[config.mk]
export PLATFORM = ihp-sg13g2
export DESIGN_NAME = pb_pulse_gen
export DESIGN_NICKNAME = d
export VERILOG_FILES = /design/src/rtl/pb_pulse_gen.sv
export SDC_FILE = /design/constraint.sdc
export NUM_CORES = 1
export LEC_CHECK = 0
export BUFFER_PORTS_ARGS = -buffer_cell sg13g2_buf_4
export CAP_MARGIN = 30
export CORE_MARGIN = 20
export CORE_UTILIZATION = 30
export DETAILED_ROUTE_END_ITERATION = 16
export PLACE_DENSITY_LB_ADDON = 0.12
export REMOVE_ABC_BUFFERS = 1
export SETUP_SLACK_MARGIN = 0.2
export SKIP_LAST_GASP = 1
export SLEW_MARGIN = 10
export SYNTH_ARGS = -nofsm -noshare
export SYNTH_HDL_FRONTEND = slang
export SYNTH_SLANG_ARGS = --single-unit
[constraint.sdc]
create_clock -name clk -period 2.1 [get_ports clk]
set_input_delay 0.21 -clock clk [delete_from_list [all_inputs] [get_ports clk]]
set_output_delay 0.21 -clock clk [all_outputs]
set_load 0.01 [all_outputs]
[src/rtl/pb_pulse_gen.sv]
// Push-button conditioner: two-flop synchroniser, debounce FSM, one-cycle press pulse
// and optional auto-repeat while the button is held.
`timescale 1ns/1ps
module pb_pulse_gen #(
  parameter int unsigned DEBOUNCE_CYCLES = 500000,
  parameter bit          REPEAT_EN       = 1'b0,
  parameter int unsigned REPEAT_DELAY    = 50000000,
  parameter int unsigned REPEAT_RATE     = 10000000
) (
  input  logic clk,
  input  logic rst,
  input  logic BTN,
  output logic pulse,
  output logic level
);

  localparam int unsigned CntW   = ($clog2(DEBOUNCE_CYCLES) > 0) ? $clog2(DEBOUNCE_CYCLES) : 1;
  localparam int unsigned RptMax = (REPEAT_DELAY > REPEAT_RATE) ? REPEAT_DELAY : REPEAT_RATE;
  localparam int unsigned RptW   = ($clog2(RptMax) > 0) ? $clog2(RptMax) : 1;

  localparam logic [CntW-1:0] CntLast   = CntW'(DEBOUNCE_CYCLES - 1);
  localparam logic [RptW-1:0] DelayLast = RptW'(REPEAT_DELAY - 1);
  localparam logic [RptW-1:0] RateLast  = RptW'(REPEAT_RATE - 1);

  typedef enum logic [1:0] {
    StIdle        = 2'b00,
    StPressWait   = 2'b01,
    StPressed     = 2'b10,
    StReleaseWait = 2'b11
  } state_e;

  state_e          state_q;
  logic            s1_q, s2_q;
  logic [CntW-1:0] cnt_q;
  logic [RptW-1:0] rpt_q;
  logic            rpt_first_q;
  logic [RptW-1:0] rpt_term;

  assign rpt_term = rpt_first_q ? DelayLast : RateLast;

  always_ff @(posedge clk or posedge rst) begin
    if (rst) begin
      s1_q <= 1'b0;
      s2_q <= 1'b0;
    end else begin
      s1_q <= BTN;
      s2_q <= s1_q;
    end
  end

  always_ff @(posedge clk or posedge rst) begin
    if (rst) begin
      state_q     <= StIdle;
      cnt_q       <= '0;
      rpt_q       <= '0;
      rpt_first_q <= 1'b0;
      pulse       <= 1'b0;
      level       <= 1'b0;
    end else begin
      pulse <= 1'b0;
      unique case (state_q)
        StIdle: begin
          if (s2_q) begin
            state_q <= StPressWait;
            cnt_q   <= '0;
          end
        end
        StPressWait: begin
          if (!s2_q) begin
            state_q <= StIdle;
          end else if (cnt_q == CntLast) begin
            state_q     <= StPressed;
            pulse       <= 1'b1;
            level       <= 1'b1;
            rpt_q       <= '0;
            rpt_first_q <= 1'b1;
          end else begin
            cnt_q <= cnt_q + 1'b1;
          end
        end
        StPressed: begin
          if (!s2_q) begin
            // rpt is held so a release bounce only stretches the repeat interval
            state_q <= StReleaseWait;
            cnt_q   <= '0;
          end else if (REPEAT_EN) begin
            if (rpt_q == rpt_term) begin
              pulse       <= 1'b1;
              rpt_q       <= '0;
              rpt_first_q <= 1'b0;
            end else begin
              rpt_q <= rpt_q + 1'b1;
            end
          end
        end
        StReleaseWait: begin
          if (s2_q) begin
            state_q <= StPressed;
          end else if (cnt_q == CntLast) begin
            state_q <= StIdle;
            level   <= 1'b0;
          end else begin
            cnt_q <= cnt_q + 1'b1;
          end
        end
        default: state_q <= StIdle;
      endcase
    end
  end

endmodule

==> flow_metrics.env, run 1 <==
export IMPL_period_needed_ps=1510
export IMPL_clock_latency_ps=200
export IMPL_hp_class="primary input to register"
export IMPL_cts_max_path_buffers=2
export IMPL_ys_seq_elements=25
export IMPL_cell_internal_pwr_uw=754
export IMPL_max_slew_margin=0.859
export IMPL_setup_viol=0
export IMPL_netlist_area_um2=2610
export IMPL_crit_path_max_fanout=8
export IMPL_critPathArrivalTime_ps=1580
export IMPL_cp_start_kind="register"
export IMPL_syn_inst=169
export IMPL_final_max_slew_viol_count=0
export IMPL_clock_fmax_ghz=0.664
export IMPL_grt_pass1_vias=1202
export IMPL_ant_nets=0
export IMPL_start_util=0.324
export IMPL_die_x_um=133
export IMPL_fin_crit_sh=0.717
export IMPL_outcome="finished, final reports clean"
export IMPL_routabilityCongestion=0.460
export IMPL_swShare=0.156
export IMPL_ir_drop_mv=2.34
export IMPL_grt_ovfl_total=0
export IMPL_n_antenna_cell=0
export IMPL_cts_resized=0
export IMPL_die_area_um2=17800
export IMPL_dp_hpwl_um=3370
export IMPL_drive_above_1_share=0.0707
export IMPL_drv_fanout=0
export IMPL_maxCapViolations=0
export IMPL_synthToLayoutAreaGrowth_pct=5.77
export IMPL_synth_top_flop_cell="dfrbpq_1"
export IMPL_htree_levels=2
export IMPL_io_pins=5
export IMPL_endpoint_kind="register"
export IMPL_power_leakage_nw=336
export IMPL_hold_violations=0
export IMPL_post_cts_repair_setup_buffers=0
export IMPL_cts_tree="built"
export IMPL_worst_slew_pin_slew_ps=353
export IMPL_ys_warn_count=1
export IMPL_core_area_um2=8050
export IMPL_layout_setup_ws_ps=594
export IMPL_tap_cells=0
export IMPL_finalClockSkew_ps=4.05
export IMPL_io_buffers=4
export IMPL_grt_pass1_wl_um=7470
export IMPL_p_comb_frac=0.041
export IMPL_grtUsageTotal=0.0380
export IMPL_crit_required_ps=2170
export IMPL_hold_buffers=0
export IMPL_via_count=1238
export IMPL_synth_avg_cell_area_um2=15.4
export IMPL_fin_area_um2=2760
export IMPL_rsz0062_at_grt="false"
export IMPL_cts_root_buf="buf_4"
export IMPL_synth_seq_area_share=0.469
export IMPL_power_density_nw_per_um2=324
export IMPL_p_clk_frac=0.226
export IMPL_switchingPower_uw=139
export IMPL_grt_max_degree=9
export IMPL_die_h_um=133
export IMPL_fin_nets=186
export IMPL_clk_pin_slew_ps=50
export IMPL_drcViolationCount=0
export IMPL_placementRows=23
export IMPL_first_pass_iters=4
export IMPL_path_class="register to register"
export IMPL_cts_sinks=25
export IMPL_cts_made_buffers=5
export IMPL_antenna_found_initial=0
export IMPL_viasPerCell=6.73
export IMPL_preCtsSetupSlack_ps=609
export IMPL_wl_um=4600
export IMPL_dpl_instance_area_um2=2670
export IMPL_routedWlPerCell_um=25.0
export IMPL_drtIter0Drc=64
export IMPL_tns_ps=0
export IMPL_ys_types=30
export IMPL_seqPwrFrac=0.733
-- layout by cell type (no fill, tap or decap) --
| cell type | instances |
|---|---|
| dfrbpq_1 | 25 |
| o21ai_1 | 20 |
| nand2_1 | 16 |
| nor2_1 | 15 |
| nand3_1 | 13 |
| inv_1 | 11 |
| buf_1 | 11 |
| buf_4 | 9 |
| nand4_1 | 7 |
| a21o_1 | 7 |
| nor4_1 | 7 |
| a21oi_1 | 5 |
| or3_1 | 4 |
| nand2b_1 | 4 |
| or2_1 | 4 |
| nor2b_1 | 4 |
| nor3_1 | 4 |
| mux2_1 | 4 |
| or4_1 | 2 |
| nand3b_1 | 2 |
| a22oi_1 | 2 |
| xnor2_1 | 1 |
| or2_2 | 1 |
| nor3_2 | 1 |
| xor2_1 | 1 |
| and2_1 | 1 |
| inv_2 | 1 |
| nor4_2 | 1 |
| a221oi_1 | 1 |
-- routing by layer --
metal	track usage	vias to the layer above	wire (um)
Metal1	-	647	-
Metal4	0	0	50
Metal5	0	-	0
Metal3	0.0657	11	2200
Metal2	0.0888	580	2340
-- power groups by stage --
stage / logic, mW / registers (mW) / clock network [mW]
final: 0.0368 / 0.654 / 0.202
after global placement: 0.0367 / 0.663 / 0
after CTS: 0.0373 / 0.654 / 0.211
after global routing: 0.0412 / 0.655 / 0.226
after floorplan: 0.0213 / 0.664 / 0
after detailed placement: 0.0369 / 0.663 / 0
-- synth_stat cells, drive strengths merged, types with 5 or more instances --
master / instances / share of area
buf: 8 / 0.029
nand4: 7 / 0.029
a21oi: 5 / 0.017
or2: 5 / 0.018
nand3: 13 / 0.045
dfrbpq: 25 / 0.47
inv: 9 / 0.019
o21ai: 20 / 0.070
nor3: 5 / 0.020
a21o: 7 / 0.034
nor2: 15 / 0.042
nand2: 16 / 0.045
nor4: 8 / 0.038
-- cell type report --
class	instances	area (um2)
multi-input combinational	127	1260
clock inverter	3	16.3
sequential	25	1220
timing repair buffer	15	138
fill	544	5290
clock buffer	5	72.6
inverter	9	50.8
-- flip-flops by register name (all words and copies together), names as in the netlist --
name and count:
cnt_q 19, s2_q 1, s1_q 1, pulse 1
state_q 2, level 1
-- worst max-delay path: stages (launching register included) --
cell and delay [ps]:
dfrbpq_1 230, nand3_1 140, buf_1 160, or3_1 220
nor3_2 220, or2_1 230, inv_2 80, o21ai_1 100
-- worst paths after layout --
path | slack (ps) | endpoint | startpoint | cells past startpoint
max in group asynchronous | 1460 | state_q[0] | rst | 3
min in group asynchronous | 310 | cnt_q[0] | rst | 2
min reg2reg | 200 | s2_q | s1_q | 0
min | 100 | s1_q | BTN | 1
max | 590 | cnt_q[11] | cnt_q[0] | 7
max reg2reg | 590 | cnt_q[11] | cnt_q[0] | 7
-- cell families (layout without fill, tap and decap cells) --
group,Yosys count,in the layout,synth area share
buffers and inverters,17,32,0.0487
flip-flops,25,25,0.469
AND/OR/NAND/NOR,86,86,0.308
multiplexers,4,4,0.0278
AO/OA/AOI/OAI,35,35,0.135
XOR/XNOR,2,2,0.0111
-- through the flow --
stage               power [mW]  utilization  cells  hold slack (ps)
floorplan                0.685            -    161              184
global placement         0.700        0.332    176              188
detailed placement       0.700        0.332    176              190
CTS                      0.902        0.343    184             88.4
global route             0.921        0.343    184             76.1
finish                   0.893        0.343    184             97.6
No activity file was read; power rests on OpenSTA's default activity.
==> run 2, diff against run 1 <==
==> constraint.sdc (replaced) <==
create_clock -name clk -period 1.3 [get_ports clk]
set_input_delay 0.13 -clock clk [delete_from_list [all_inputs] [get_ports clk]]
set_output_delay 0.13 -clock clk [all_outputs]
set_load 0.01 [all_outputs]
==> run 2 against run 1 <==
  * Die area did not move
  * Clock power rose by 63%
  * Cell count rose by 23%
  * Power rose by 64%
  * Sequential cell count did not move
  * Combinational power rose by 120%
  * Critical path type unchanged
  * Largest cell class unchanged
==> flow_metrics.env, run 2 (synthesis gave the netlist of run 1 again) <==
export IMPL_dp_cells=195
export IMPL_dr_wl_metal3_um=2440
export IMPL_crit_chain="nand3_1 -> buf_2 -> nor4_2 -> buf_2 -> buf_1 -> nand3_1 -> or4_1 -> nand3_1"
export IMPL_stdcell_count=226
export IMPL_critPathTopFamily="simple AND/OR/NAND/NOR gates"
export IMPL_rsz0062_at_grt="true"
export IMPL_reg_top3="cnt_q (19), state_q (2)"
export IMPL_outcome="finished, final reports clean"
export IMPL_clock_latency_ps=200
export IMPL_r2r_start="cnt_q[2]"
export IMPL_drive_above_1_share=0.199
export IMPL_grt_pass1_vias=1362
export IMPL_path_class="register to register"
export IMPL_tap_cells=0
export IMPL_path_buf_inv=3
export IMPL_ir_drop_mv=6.25
export IMPL_critPathArrivalTime_ps=1290
export IMPL_n_antenna_cell=0
export IMPL_hp_class="primary input to register"
export IMPL_crit_required_ps=1380
export IMPL_die_h_um=133
export IMPL_r2r_end="cnt_q[15]"
export IMPL_cp_start_kind="register"
export IMPL_drv_fanout=0
export IMPL_endpoint_kind="register"
export IMPL_hold_depth=1
export IMPL_drtIter0Drc=95
export IMPL_finalClockSkew_ps=6.69
export IMPL_ant_nets=0
export IMPL_worst_r2r_cell_count=8
export IMPL_period_needed_ps=1220
export IMPL_first_pass_iters=4
export IMPL_routedWlPerCell_um=24.2
export IMPL_maxCapViolations=0
export IMPL_htree_levels=2
export IMPL_cpMaxStageDelayCell="dfrbpq_2"
export IMPL_power_density_nw_per_um2=453
export IMPL_max_slew_margin=0.886
export IMPL_placementRows=23
export IMPL_cp_slowest_stage_delay_ps=200
export IMPL_hold_violations=0
export IMPL_hold_slack_ps=17.4
export IMPL_antenna_found_initial=0
export IMPL_grt_max_degree=9
export IMPL_wl_um=5470
export IMPL_worst_slew_pin_slew_ps=285
export IMPL_grtUsageTotal=0.0417
export IMPL_cts_made_buffers=5
export IMPL_grt_ovfl_total=0
export IMPL_crit_path_max_fanout=5
export IMPL_setup_viol=0
export IMPL_via_count=1437
export IMPL_fin_nets=228
export IMPL_largest_reg_flops=19
export IMPL_core_area_um2=8050
export IMPL_wl_metal2_um=2860
export IMPL_grt_pass1_wl_um=8340
export IMPL_die_x_um=133
export IMPL_fin_crit_sh=0.935
export IMPL_cts_max_path_buffers=2
export IMPL_rrSetupSlack_ps=80
export IMPL_crit_top_cell="nand3_1"
export IMPL_cts_root_buf="buf_4"
export IMPL_wl_metal4_um=167
export IMPL_power_leakage_nw=309
export IMPL_viasPerCell=6.36
export IMPL_clock_fmax_ghz=0.823
export IMPL_die_area_um2=17800
export IMPL_hold_buffers=0
export IMPL_cts_sinks=25
export IMPL_io_pins=5
export IMPL_dp_hpwl_um=3790
export IMPL_layout_common_cells="buf_1, o21ai_1, nor2_1"
export IMPL_layout_commonest_cell="buf_1"
export IMPL_synthToLayoutAreaGrowth_pct=24.3
export IMPL_tns_ps=0
export IMPL_min_to="s1_q"
export IMPL_final_max_slew_viol_count=0
export IMPL_routabilityCongestion=0.461
export IMPL_clk_pin_slew_ps=50
export IMPL_drcViolationCount=0
export IMPL_start_util=0.324
export IMPL_io_buffers=4
export IMPL_cts_tree="built"
export IMPL_hold_path_startpoint="BTN"
export IMPL_regMostFlops="cnt_q"
[run 2: worst max-delay path by stage]
stage	endpoint	cells after the start	slack [ps]	start
CTS	cnt_q[18]	7	110	cnt_q[1]
global placement	cnt_q[18]	6	4	cnt_q[2]
finish	cnt_q[15]	8	80	cnt_q[2]
floorplan	cnt_q[11]	6	-120	cnt_q[0]
global route	cnt_q[10]	6	-5	cnt_q[2]
detailed placement	cnt_q[18]	6	-9	cnt_q[1]
[run 2: cell type report]
cell class,count,area (um2)
Clock buffer,5,72.6
Inverter,9,54.4
Sequential cell,25,1240
Fill cell,547,4810
Multi-Input combinational cell,127,1320
Clock inverter,3,16.3
Timing Repair Buffer,57,537
[run 2: routing by layer]
layer / track usage / up-vias / share of wire
Metal4: 0.000800 / 0 / 0.031
Metal1: - / 732 / -
Metal5: 0 / - / 0
Metal2: 0.100 / 675 / 0.52
Metal3: 0.0697 / 30 / 0.45
[run 2: metrics by stage]
stage          worst slack, ps  area [um2]  total power [mW]   util
2_1_floorplan             -125        2530              1.11      -
3_3_place_gp              4.22        2830              1.14  0.351
3_5_place_dp             -8.80        2830              1.14  0.351
4_1_cts                    108        3100              1.47  0.385
5_1_grt                  -5.16        3240              1.50  0.403
6_report                  84.4        3240              1.47  0.403
[run 2: worst reg2reg max path, stage delays in order (launching register included)]
cell	delay (ps)
dfrbpq_2	200
nand3_1	140
buf_2	130
nor4_2	100
buf_2	140
buf_1	80
nand3_1	90
or4_1	180
nand3_1	50
[run 2: report_power, final]
part           internal (mW)  switching (mW)  total, mW
logic                 0.0305          0.0500     0.0806
clock network          0.149           0.180      0.329
registers               1.05         0.00590       1.06
total                   1.23           0.236       1.47
[run 2: what timing repair did]
action	CTS	global route
hold endpoints to repair	0	0
setup endpoints to repair	22	21
cloned	0	0
pin swaps	20	8
resized for setup	18	15
setup buffers	14	9
